**src/rtl/module_antirrebote.sv**
```systemverilog
// Push-button debouncer: 2-flop synchronizer followed by a four-state
// qualification FSM. A level change is accepted only after the synchronized
// input holds the new value for N_CICLOS consecutive cycles. The registered
// outputs are the debounced level and one-cycle press/release pulses.
module module_antirrebote #(
  parameter int unsigned N_CICLOS = 10000
) (
  input  logic clk,
  input  logic rst_n_i,
  input  logic boton_i,
  output logic boton_o,
  output logic pulso_o,
  output logic pulso_suelta_o
);

  localparam int unsigned CW = $clog2(N_CICLOS);
  localparam logic [CW-1:0] CNT_MAX = CW'(N_CICLOS - 1);

  typedef enum logic [1:0] {
    REPOSO,
    CONFIRMA_ALTO,
    PRESIONADO,
    CONFIRMA_BAJO
  } estado_t;

  estado_t       estado, estado_sig;
  logic [CW-1:0] cnt, cnt_sig;
  logic          sync_1, s;
  logic          boton_sig, pulso_sig, suelta_sig;

  // Synchronizer, state, counter and registered outputs
  always_ff @(posedge clk) begin
    if (!rst_n_i) begin
      sync_1         <= 1'b0;
      s              <= 1'b0;
      estado         <= REPOSO;
      cnt            <= '0;
      boton_o        <= 1'b0;
      pulso_o        <= 1'b0;
      pulso_suelta_o <= 1'b0;
    end else begin
      sync_1         <= boton_i;
      s              <= sync_1;
      estado         <= estado_sig;
      cnt            <= cnt_sig;
      boton_o        <= boton_sig;
      pulso_o        <= pulso_sig;
      pulso_suelta_o <= suelta_sig;
    end
  end

  // Next state and qualification counter; cnt stays within 0..N_CICLOS-1
  always_comb begin
    estado_sig = estado;
    cnt_sig    = cnt;
    unique case (estado)
      REPOSO: begin
        if (s) begin
          estado_sig = CONFIRMA_ALTO;
          cnt_sig    = CW'(1);
        end else begin
          cnt_sig = '0;
        end
      end
      CONFIRMA_ALTO: begin
        if (!s) begin
          estado_sig = REPOSO;
          cnt_sig    = '0;
        end else if (cnt == CNT_MAX) begin
          estado_sig = PRESIONADO;
          cnt_sig    = '0;
        end else begin
          cnt_sig = cnt + 1'b1;
        end
      end
      PRESIONADO: begin
        if (!s) begin
          estado_sig = CONFIRMA_BAJO;
          cnt_sig    = CW'(1);
        end else begin
          cnt_sig = '0;
        end
      end
      CONFIRMA_BAJO: begin
        if (s) begin
          estado_sig = PRESIONADO;
          cnt_sig    = '0;
        end else if (cnt == CNT_MAX) begin
          estado_sig = REPOSO;
          cnt_sig    = '0;
        end else begin
          cnt_sig = cnt + 1'b1;
        end
      end
      default: begin
        estado_sig = REPOSO;
        cnt_sig    = '0;
      end
    endcase
  end

  // Output values computed from the upcoming state so the registered
  // outputs change on the same edge as the accepting transition
  always_comb begin
    boton_sig  = (estado_sig == PRESIONADO) || (estado_sig == CONFIRMA_BAJO);
    pulso_sig  = (estado == CONFIRMA_ALTO) && (estado_sig == PRESIONADO);
    suelta_sig = (estado == CONFIRMA_BAJO) && (estado_sig == REPOSO);
  end

endmodule
```
**config.mk**
```make
export PLATFORM = ihp-sg13g2
export DESIGN_NAME = module_antirrebote
export DESIGN_NICKNAME = d
export VERILOG_FILES = /design/src/rtl/module_antirrebote.sv
export SDC_FILE = /design/constraint.sdc
export NUM_CORES = 1
export LEC_CHECK = 0
export BUFFER_PORTS_ARGS = -buffer_cell sg13g2_buf_4
export CORE_AREA = 18 18 81 84
export DETAILED_ROUTE_END_ITERATION = 10
export DIE_AREA = 0 0 99 102
export GPL_TIMING_DRIVEN = 0
export PLACE_DENSITY = 0.66
export SLEW_MARGIN = 20
export SYNTH_ARGS = -nofsm -noshare
export SYNTH_HDL_FRONTEND = slang
export SYNTH_SLANG_ARGS = --single-unit
```
**constraint.sdc**
```tcl
create_clock -name clk -period 0.9 [get_ports clk]
set_input_delay 0.045 -clock clk [delete_from_list [all_inputs] [get_ports clk]]
set_output_delay 0.045 -clock clk [all_outputs]
set_load 0.01 [all_outputs]
```
==> impl_metrics.toml, run 1 <==
[outcome]
status = "finished with violations"
violations = "negative setup slack"

[drt]
wl_mm = 2.54
post-route-drc-count = 0
drt_iter0_drc = 52
num_vias = 739
vias_per_cell = 5.06
dr.pass1.iters = 4
ant_nets = 0
avgRoutedWirePerCell_um = 17.4

[floorplan]
die_x_um = 99
initial_core_util = 0.428
pin_count = 6
die_y_um = 102
dieArea_um2 = 10100
rows = 17
tap_cells = 0
coreArea_um2 = 4010

[timing]
period_share = 1.06
worst_clock_skew_ns = 0.00771
fmax_mhz = 1050
drv_slew = 0
drv_fanout = 0
setup_viol_count_final = 10
finalHoldViolCount = 0
setup_slack_ns = -0.0569
rsz0062_at_grt = "true"
finalCriticalPeriod_ns = 0.957
worst_slew_pin_slew_ns = 0.121
maxSlewHeadroom = 0.952
setup-tns-final_ns = -0.433

[global_route]
grt_pass1_vias = 705
grt_max_degree = 7
grt_pass1_wl_mm = 4.24
antenna_found_initial = 0
grt-ovfl-total = 0
grtUsageTotal = 0.0391

[job]
cap_violations = 0

[yosys]
ys_seq_area_frac = 0.571
syn_area_um2 = 1720
ys_top_cells_by_area = "dfrbpq_1, nor2_1, xnor2_1"
synthDominantCellAreaShare = 0.571
yosysWarnings = 1
synth.distinct_cells = 23
ys_ff_latch = 20
yosys.area.top_type = "dfrbpq_1"
netlist_instances = 95
avgSynthCellArea_um2 = 18.1

[critical_path]
reg2reg_depth = 7
cp.arrival_ns = 1.03
cp.required_ns = 0.97
endpoint_kind = "flip-flop"
cp-start-kind = "flip-flop"
crit_type = "reg -> reg"
cp_max_fo = 4

[clocking]
cts_tree = "done"
cts-htree-levels = 2
cts.sinks = 20
clock_latency_ns = 0.20
cts_root_buffer = "buf_2"
cts_buffers = 5
clk_pin_slew_ns = 0.06
clockBufferDepth = 2

[worst_hold_path]
hp-class = "in -> reg"
hold-path-cell-count = 3

[placement]
dpl_cell_area_um2 = 1950
port_buffers = 5
routabilityCongestion = 0.436
hpwlAfterDp_mm = 1.70

[finish]
final_area_um2 = 2300
nets = 148
drive_gt1_frac = 0.308
fillers = 219
area_growth_pct = 33.8
antenna_cells = 0

[power]
internal_power_w = 0.00137
switching_power_w = 0.000214
clockPowerShare = 0.216
leakagePower_nw = 118
p_seq_frac = 0.763
power.density_nw_per_um2 = 687
total_power_w = 0.00158
comb_power_share = 0.020
vdd_drop_max_mv = 4.93
switching_share = 0.135
cell usage in the layout, fill, tap and decap left out, types with 5 or more instances in the layout:
cell type  Yosys  routed
buf_1          1      13
buf_2          0       7
buf_4          0       9
dfrbpq_1      20       6
dfrbpq_2       0      14
nand2_1        5       5
nand3_1        5       5
nand4_1        6       6
nor2_1        20      13
nor2_2         0       7
tiehi          1      20
xnor2_1        7       7
xor2_1         6       6
layer usage:
| metal | track usage | vias up | wire, um |
|---|---|---|---|
| Metal5 | 0 | - | 0 |
| Metal4 | 0 | 0 | 18 |
| Metal3 | 0.0535 | 8 | 895 |
| Metal2 | 0.109 | 317 | 1630 |
| Metal1 | - | 414 | - |
worst max-delay path, stage by stage (launching register included):
cell and delay, ns:
dfrbpq_2 0.21, xor2_1 0.13, nand3_1 0.10, buf_2 0.10, buf_8 0.08, buf_1 0.08
buf_8 0.08, nor2_1 0.06
logic make-up after synthesis:
group | after synthesis | synth area share
XOR/XNOR | 13 | 0.110
AND/OR/NAND/NOR | 52 | 0.267
AO/OA/AOI/OAI | 4 | 0.0233
buffers and inverters | 4 | 0.0137
flip-flops | 20 | 0.571
other | 1 | 0.00423
multiplexers | 1 | 0.0106
cells in the mapped netlist:
cell type  number
a21oi_1         2
nor2b_1         2
xor2_1          6
nand2_1         5
xnor2_1         7
nor3_1          2
a21o_1          1
tiehi           1
and2_1          3
and4_1          1
nor4_1          3
or2_1           1
nand3_1         5
nor3_2          1
dfrbpq_1       20
and3_1          1
nor2_1         20
mux2_1          1
nand2b_1        2
buf_1           1
o21ai_1         1
inv_1           3
nand4_1         6
what timing repair did:
item | CTS | global route
gates resized for setup | 10 | 18
endpoints found under the hold margin | 1 | 2
setup endpoints to repair | 14 | 14
hold buffers | 1 | 1
setup buffers | 12 | 5
pin swaps | 9 | 2
final timing paths:
path / startpoint / to / slack [ns]
worst max-delay path: estado[1]$_SDFF_PN0_ / cnt[5]$_SDFF_PN0_ / -0.06
worst min-delay path: rst_n_i / cnt[0]$_SDFF_PN0_ / 0.03
worst min register to register: sync_1$_SDFF_PN0_ / s$_SDFF_PN0_ / 0.27
worst max register to register: estado[1]$_SDFF_PN0_ / cnt[5]$_SDFF_PN0_ / -0.06
state kept, by name, indices dropped and copies added (netlist names):
signal and count:
pulso_suelta_o 1, cnt 14, estado 2, pulso_o 1, s 1, sync_1 1
power groups by stage:
stage | Combinational (W) | Clock [W] | Sequential (W)
3_5_place_dp | 0.0000211 | 0 | 0.00122
5_1_grt | 0.0000360 | 0.000387 | 0.00120
3_3_place_gp | 0.0000205 | 0 | 0.00122
4_1_cts | 0.0000263 | 0.000349 | 0.00120
2_1_floorplan | 0.0000141 | 0 | 0.00122
6_report | 0.0000320 | 0.000342 | 0.00121
layout make-up:
type                            instances  area, um2  share of cell area
Sequential cell                        20       1010               0.438
Multi-Input combinational cell         70        762               0.332
Timing Repair Buffer                   24        292               0.127
Tie cell                               20        145              0.0632
Clock buffer                            8       67.1              0.0292
Inverter                                3       16.3             0.00711
Buffer                                  1       9.07             0.00395
through the flow:
stage	hold slack, ns	utilization	cells	setup slack (ns)
final	0.0312	0.573	146	-0.0569
after global routing	0.00945	0.573	146	-0.125
after CTS	0.00775	0.542	140	-0.0426
after detailed placement	0.205	0.487	120	-0.216
after global placement	0.201	0.485	119	-0.174
after floorplan	0.132	-	114	-0.0463
(Power assumes the default switching activity.)
==> inputs of run 2 (changes only) <==
--- a/config.mk
+++ b/config.mk
@@ -11,6 +11,7 @@
 export DIE_AREA = 0 0 99 102
 export GPL_TIMING_DRIVEN = 0
 export PLACE_DENSITY = 0.66
+export RECOVER_POWER = 100
 export SLEW_MARGIN = 20
 export SYNTH_ARGS = -nofsm -noshare
 export SYNTH_HDL_FRONTEND = slang
==> run 2 against run 1 <==
The flow still finishes with violations (negative setup slack). Combinational power fell by 4%. Routed wire length up 0.47%. Clock power hardly changed. Non-clock buffer count unchanged. Utilization down 0.36 points. Global-route usage unchanged. Sequential power barely moved. Cell count is the same. Fmax decreased by 0.14%. Setup slack got worse by 0.0014 ns. Register-to-register slack hardly changed. Critical endpoint unchanged. Largest cell class unchanged. Highest routed layer unchanged.
==> impl_metrics.toml, run 2 (synthesis results as in run 1) <==
[outcome]
status = "finished with violations"
violations = "negative setup slack"

[clocking]
clock_latency_ns = 0.20
cts-htree-levels = 2
clockBufferDepth = 2
cts_buffers = 5
cts_tree = "done"
cts_root_buffer = "buf_2"
cts.sinks = 20
clk_pin_slew_ns = 0.06

[floorplan]
die_y_um = 102
tap_cells = 0
initial_core_util = 0.428
rows = 17
dieArea_um2 = 10100
die_x_um = 99
coreArea_um2 = 4010
pin_count = 6

[finish]
drive_gt1_frac = 0.281
layout_common_cells = "tiehi, buf_1, dfrbpq_2"
top_regs = "cnt (14), estado (2)"
area_growth_pct = 33.0
layout_commonest_cell = "tiehi"
fillers = 219
nets = 148
largest_register = "cnt"
final_util = 0.569
multi_input_area_um2 = 762
final_area_um2 = 2280
antenna_cells = 0
largest_register_ffs = 14
register_area_um2 = 1010

[critical_path]
cp_max_fo = 4
cp-start-kind = "flip-flop"
endpoint_kind = "flip-flop"
slowest_delay_ns = 0.21
path_cells = "xor2_1, nand3_1, buf_2, buf_8, buf_1, buf_8, nor2_1"
r2r_setup_slack_ns = -0.06
crit_type = "reg -> reg"
reg2reg_depth = 7
rr_endpoint = "cnt[5]$_SDFF_PN0_"
crit_family = "buffers and inverters"
slowest_stage = "dfrbpq_2"
path_buf_inv = 4
crit_cells = 7
critical_path.most_common_cell = "buf_8"
cp.required_ns = 0.97
reg2reg_from = "estado[1]$_SDFF_PN0_"
cp.arrival_ns = 1.03

[timing]
period_share = 1.06
fmax_mhz = 1040
finalCriticalPeriod_ns = 0.958
drv_fanout = 0
setup-tns-final_ns = -0.446
setup_slack_ns = -0.0582
rsz0062_at_grt = "true"
setup_viol_count_final = 10
maxSlewHeadroom = 0.952
worst_slew_pin_slew_ns = 0.121
worst_clock_skew_ns = 0.00769
drv_slew = 0
finalHoldViolCount = 0

[drt]
wl_mm = 2.55
drt_iter0_drc = 53
avgRoutedWirePerCell_um = 17.5
post-route-drc-count = 0
dr.pass1.iters = 4
vias_per_cell = 5.07
ant_nets = 0
num_vias = 740

[placement]
hpwlAfterDp_mm = 1.70
dpl_cell_area_um2 = 1950
routabilityCongestion = 0.436
port_buffers = 5
dp_slack_ns = -0.216

[global_route]
grt_pass1_wl_mm = 4.24
grtUsageTotal = 0.0391
grt-ovfl-total = 0
antenna_found_initial = 0
grt_pass1_vias = 705
grt_max_degree = 7

[worst_hold_path]
whs_endpoint = "cnt[0]$_SDFF_PN0_"
min_from = "rst_n_i"
hold-path-cell-count = 3
hp-class = "in -> reg"

[power]
vdd_drop_max_mv = 4.93
leakagePower_nw = 118
power.density_nw_per_um2 = 691

[job]
cap_violations = 0
-- run 2: cell count changes in the layout (fill, tap and decap cells not counted), sizes merged --
cell	previous run	this run
buf	31	29
dlygate4sd1	0	1
dlygate4sd2	0	1
-- run 2: how the worst max path moves through the flow --
stage                                    start            endpoint  slack (ns)
final                     estado[1]$_SDFF_PN0_   cnt[5]$_SDFF_PN0_       -0.06
after detailed placement  estado[1]$_SDFF_PN0_  cnt[10]$_SDFF_PN0_       -0.22
after global routing      estado[1]$_SDFF_PN0_  cnt[13]$_SDFF_PN0_       -0.12
after global placement       cnt[2]$_SDFF_PN0_  cnt[12]$_SDFF_PN0_       -0.17
after CTS                 estado[1]$_SDFF_PN0_  cnt[13]$_SDFF_PN0_       -0.04
after floorplan              cnt[3]$_SDFF_PN0_  cnt[12]$_SDFF_PN0_       -0.05
-- run 2: final cells by class --
cell class              instances  share of cell area
plain buffers                   1             0.00397
clock buffers                   8              0.0294
inverters                       3             0.00715
multi-input cells              70               0.334
flip-flops and latches         20               0.440
tie cells                      20              0.0636
repair buffers                 24               0.122
-- run 2: power breakdown --
part,internal (W),switching [W]
Sequential,0.00120,0.00000266
Clock,0.000148,0.000194
Combinational,0.0000132,0.0000174
-- run 2: what timing repair did --
action                                  4_1_cts  5_1_grt
setup buffers                                12        5
hold endpoints to repair                      1        2
hold buffers                                  1        1
endpoints found under the setup margin       14       14
gates resized for setup                      10       18
pin swaps                                     9        2
-- run 2: through the flow --
stage / instances / total power, W / hold WS (ns)
after floorplan: 114 / 0.00124 / 0.132
after CTS: 140 / 0.00158 / 0.00775
after global routing: 146 / 0.00162 / 0.0493
after global placement: 119 / 0.00125 / 0.201
after detailed placement: 120 / 0.00125 / 0.205
final: 146 / 0.00158 / 0.0608
-- run 2: worst min-delay path: cells and delay by family --
kind / cells / cell delay, ns
compound gates: 1 / 0.03
buf+inv: 1 / 0.08
simple gates: 1 / 0.06
-- run 2: routing by layer --
layer | up-vias | global-route usage | wire length, um
Metal4 | 0 | 0 | 18
Metal5 | - | 0 | 0
Metal3 | 8 | 0.0535 | 906
Metal1 | 414 | - | -
Metal2 | 318 | 0.109 | 1630
==> inputs of run 3 (changes only) <==
--- a/config.mk
+++ b/config.mk
@@ -10,7 +10,7 @@
 export DETAILED_ROUTE_END_ITERATION = 10
 export DIE_AREA = 0 0 99 102
 export GPL_TIMING_DRIVEN = 0
-export PLACE_DENSITY = 0.66
+export PLACE_DENSITY = 0.76
 export RECOVER_POWER = 100
 export SLEW_MARGIN = 20
 export SYNTH_ARGS = -nofsm -noshare
==> run 3 against run 2 <==
The flow still finishes with violations (negative setup slack). Clock power barely moved. Flip-flop and latch count stayed put. Final area grew 4.6%. Via count up 18%. Clock skew fell by 0.00066 ns. Cell count is 6.2% higher.
==> impl_metrics.toml, run 3 (synthesis results as in run 1) <==
[critical_path]
cp_max_fo = 5
path_cells = "xor2_1, nand3_1, buf_2, buf_8, a21o_2, nor2_2"
endpoint_kind = "flip-flop"
cp.required_ns = 0.99
crit_type = "reg -> reg"
slowest_delay_ns = 0.20
slowest_stage = "dfrbpq_2"
cp-start-kind = "flip-flop"
cp.arrival_ns = 1.02

[global_route]
grt_pass1_vias = 765
grtUsageTotal = 0.0423
grt_pass1_wl_mm = 4.54
grt-ovfl-total = 0
antenna_found_initial = 0
grt_max_degree = 7

[timing]
worst_slew_pin_slew_ns = 0.132
rsz0062_at_grt = "true"
finalCriticalPeriod_ns = 0.937
drv_fanout = 0
worst_clock_skew_ns = 0.00702
drv_slew = 0
maxSlewHeadroom = 0.947
period_share = 1.04
setup_viol_count_final = 8
setup-tns-final_ns = -0.239
fmax_mhz = 1070
setup_slack_ns = -0.0374
finalHoldViolCount = 0

[finish]
antenna_cells = 0
layout_common_cells = "buf_1, tiehi, dfrbpq_2"
top_regs = "cnt (14), estado (2)"
register_area_um2 = 1000
layout_commonest_cell = "buf_1"
fin_cells = 155
area_growth_pct = 39.1
largest_register = "cnt"
fillers = 195
multi_input_area_um2 = 777
drive_gt1_frac = 0.284
nets = 157
largest_register_ffs = 14

[power]
vdd_drop_max_mv = 3.94
power.density_nw_per_um2 = 665
leakagePower_nw = 116
total_power_w = 0.00159

[drt]
dr.pass1.iters = 4
drt_iter0_drc = 98
avgRoutedWirePerCell_um = 19.5
post-route-drc-count = 0
wl_mm = 3.02
num_vias = 874
ant_nets = 0
vias_per_cell = 5.64

[clocking]
clock_latency_ns = 0.20
cts_buffers = 5
cts-htree-levels = 2
cts_root_buffer = "buf_2"
clockBufferDepth = 2
clk_pin_slew_ns = 0.06
cts.sinks = 20
cts_tree = "done"

[placement]
dp_slack_ns = -0.213
hpwlAfterDp_mm = 1.69
post-place-cells = 120
port_buffers = 5
routabilityCongestion = 0.436

[worst_hold_path]
hp-class = "reg -> reg"

[floorplan]
pin_count = 6
tap_cells = 0
coreArea_um2 = 4010
initial_core_util = 0.428
rows = 17
die_x_um = 99
die_y_um = 102
dieArea_um2 = 10100

[outcome]
status = "finished with violations"
violations = "negative setup slack"

[job]
cap_violations = 0
-- run 3: power by group --
part	internal, W	switching (W)
clock network	0.000148	0.000198
logic	0.0000164	0.0000201
registers	0.00120	0.00000277
-- run 3: worst paths after layout --
kind / from / end / slack, ns / depth (start not counted)
max: s$_SDFF_PN0_ / cnt[10]$_SDFF_PN0_ / -0.04 / 6
min reg2reg: sync_1$_SDFF_PN0_ / s$_SDFF_PN0_ / 0.29 / 1
min: sync_1$_SDFF_PN0_ / s$_SDFF_PN0_ / 0.29 / 1
max reg2reg: s$_SDFF_PN0_ / cnt[10]$_SDFF_PN0_ / -0.04 / 6
-- run 3: critical path: cells and delay by family, from the launching register on --
| kind | cells | cell delay, ns |
|---|---|---|
| DFF | 1 | 0.20 |
| AOI/OAI and AO/OA | 1 | 0.17 |
| xor gates and xnor gates | 1 | 0.12 |
| buffers and inverters | 2 | 0.18 |
| and+or+nand+nor | 2 | 0.16 |
-- run 3: area by class of cell --
| type | count | area share |
|---|---|---|
| sequential | 20 | 0.420 |
| multi-input combinational | 70 | 0.325 |
| timing repair buffer | 33 | 0.155 |
| tie | 20 | 0.0608 |
| clock buffer | 8 | 0.0281 |
| inverter | 3 | 0.00684 |
| buffer | 1 | 0.00380 |
-- run 3: through the flow --
step / instance area, um2 / utilization / hold WS (ns)
floorplan: 1870 / - / 0.132
global placement: 1950 / 0.485 / 0.201
detailed placement: 1950 / 0.487 / 0.202
CTS: 2260 / 0.564 / 0.272
global route: 2390 / 0.595 / 0.293
finish: 2390 / 0.595 / 0.290
-- run 3: what timing repair did --
item / in CTS / in global routing
hold buffers: 3 / 0
endpoints found under the setup margin: 14 / 16
hold endpoints to repair: 2 / 0
gates resized for setup: 16 / 13
setup buffers: 13 / 14
pin swaps: 11 / 12
-- run 3: routing by layer --
layer	wire length, um	global-route usage	up-vias	part of all wire
Metal1	-	-	436	-
Metal2	1850	0.126	397	0.61
Metal3	975	0.0509	41	0.32
Metal4	196	0	0	0.065
Metal5	0	0	-	0
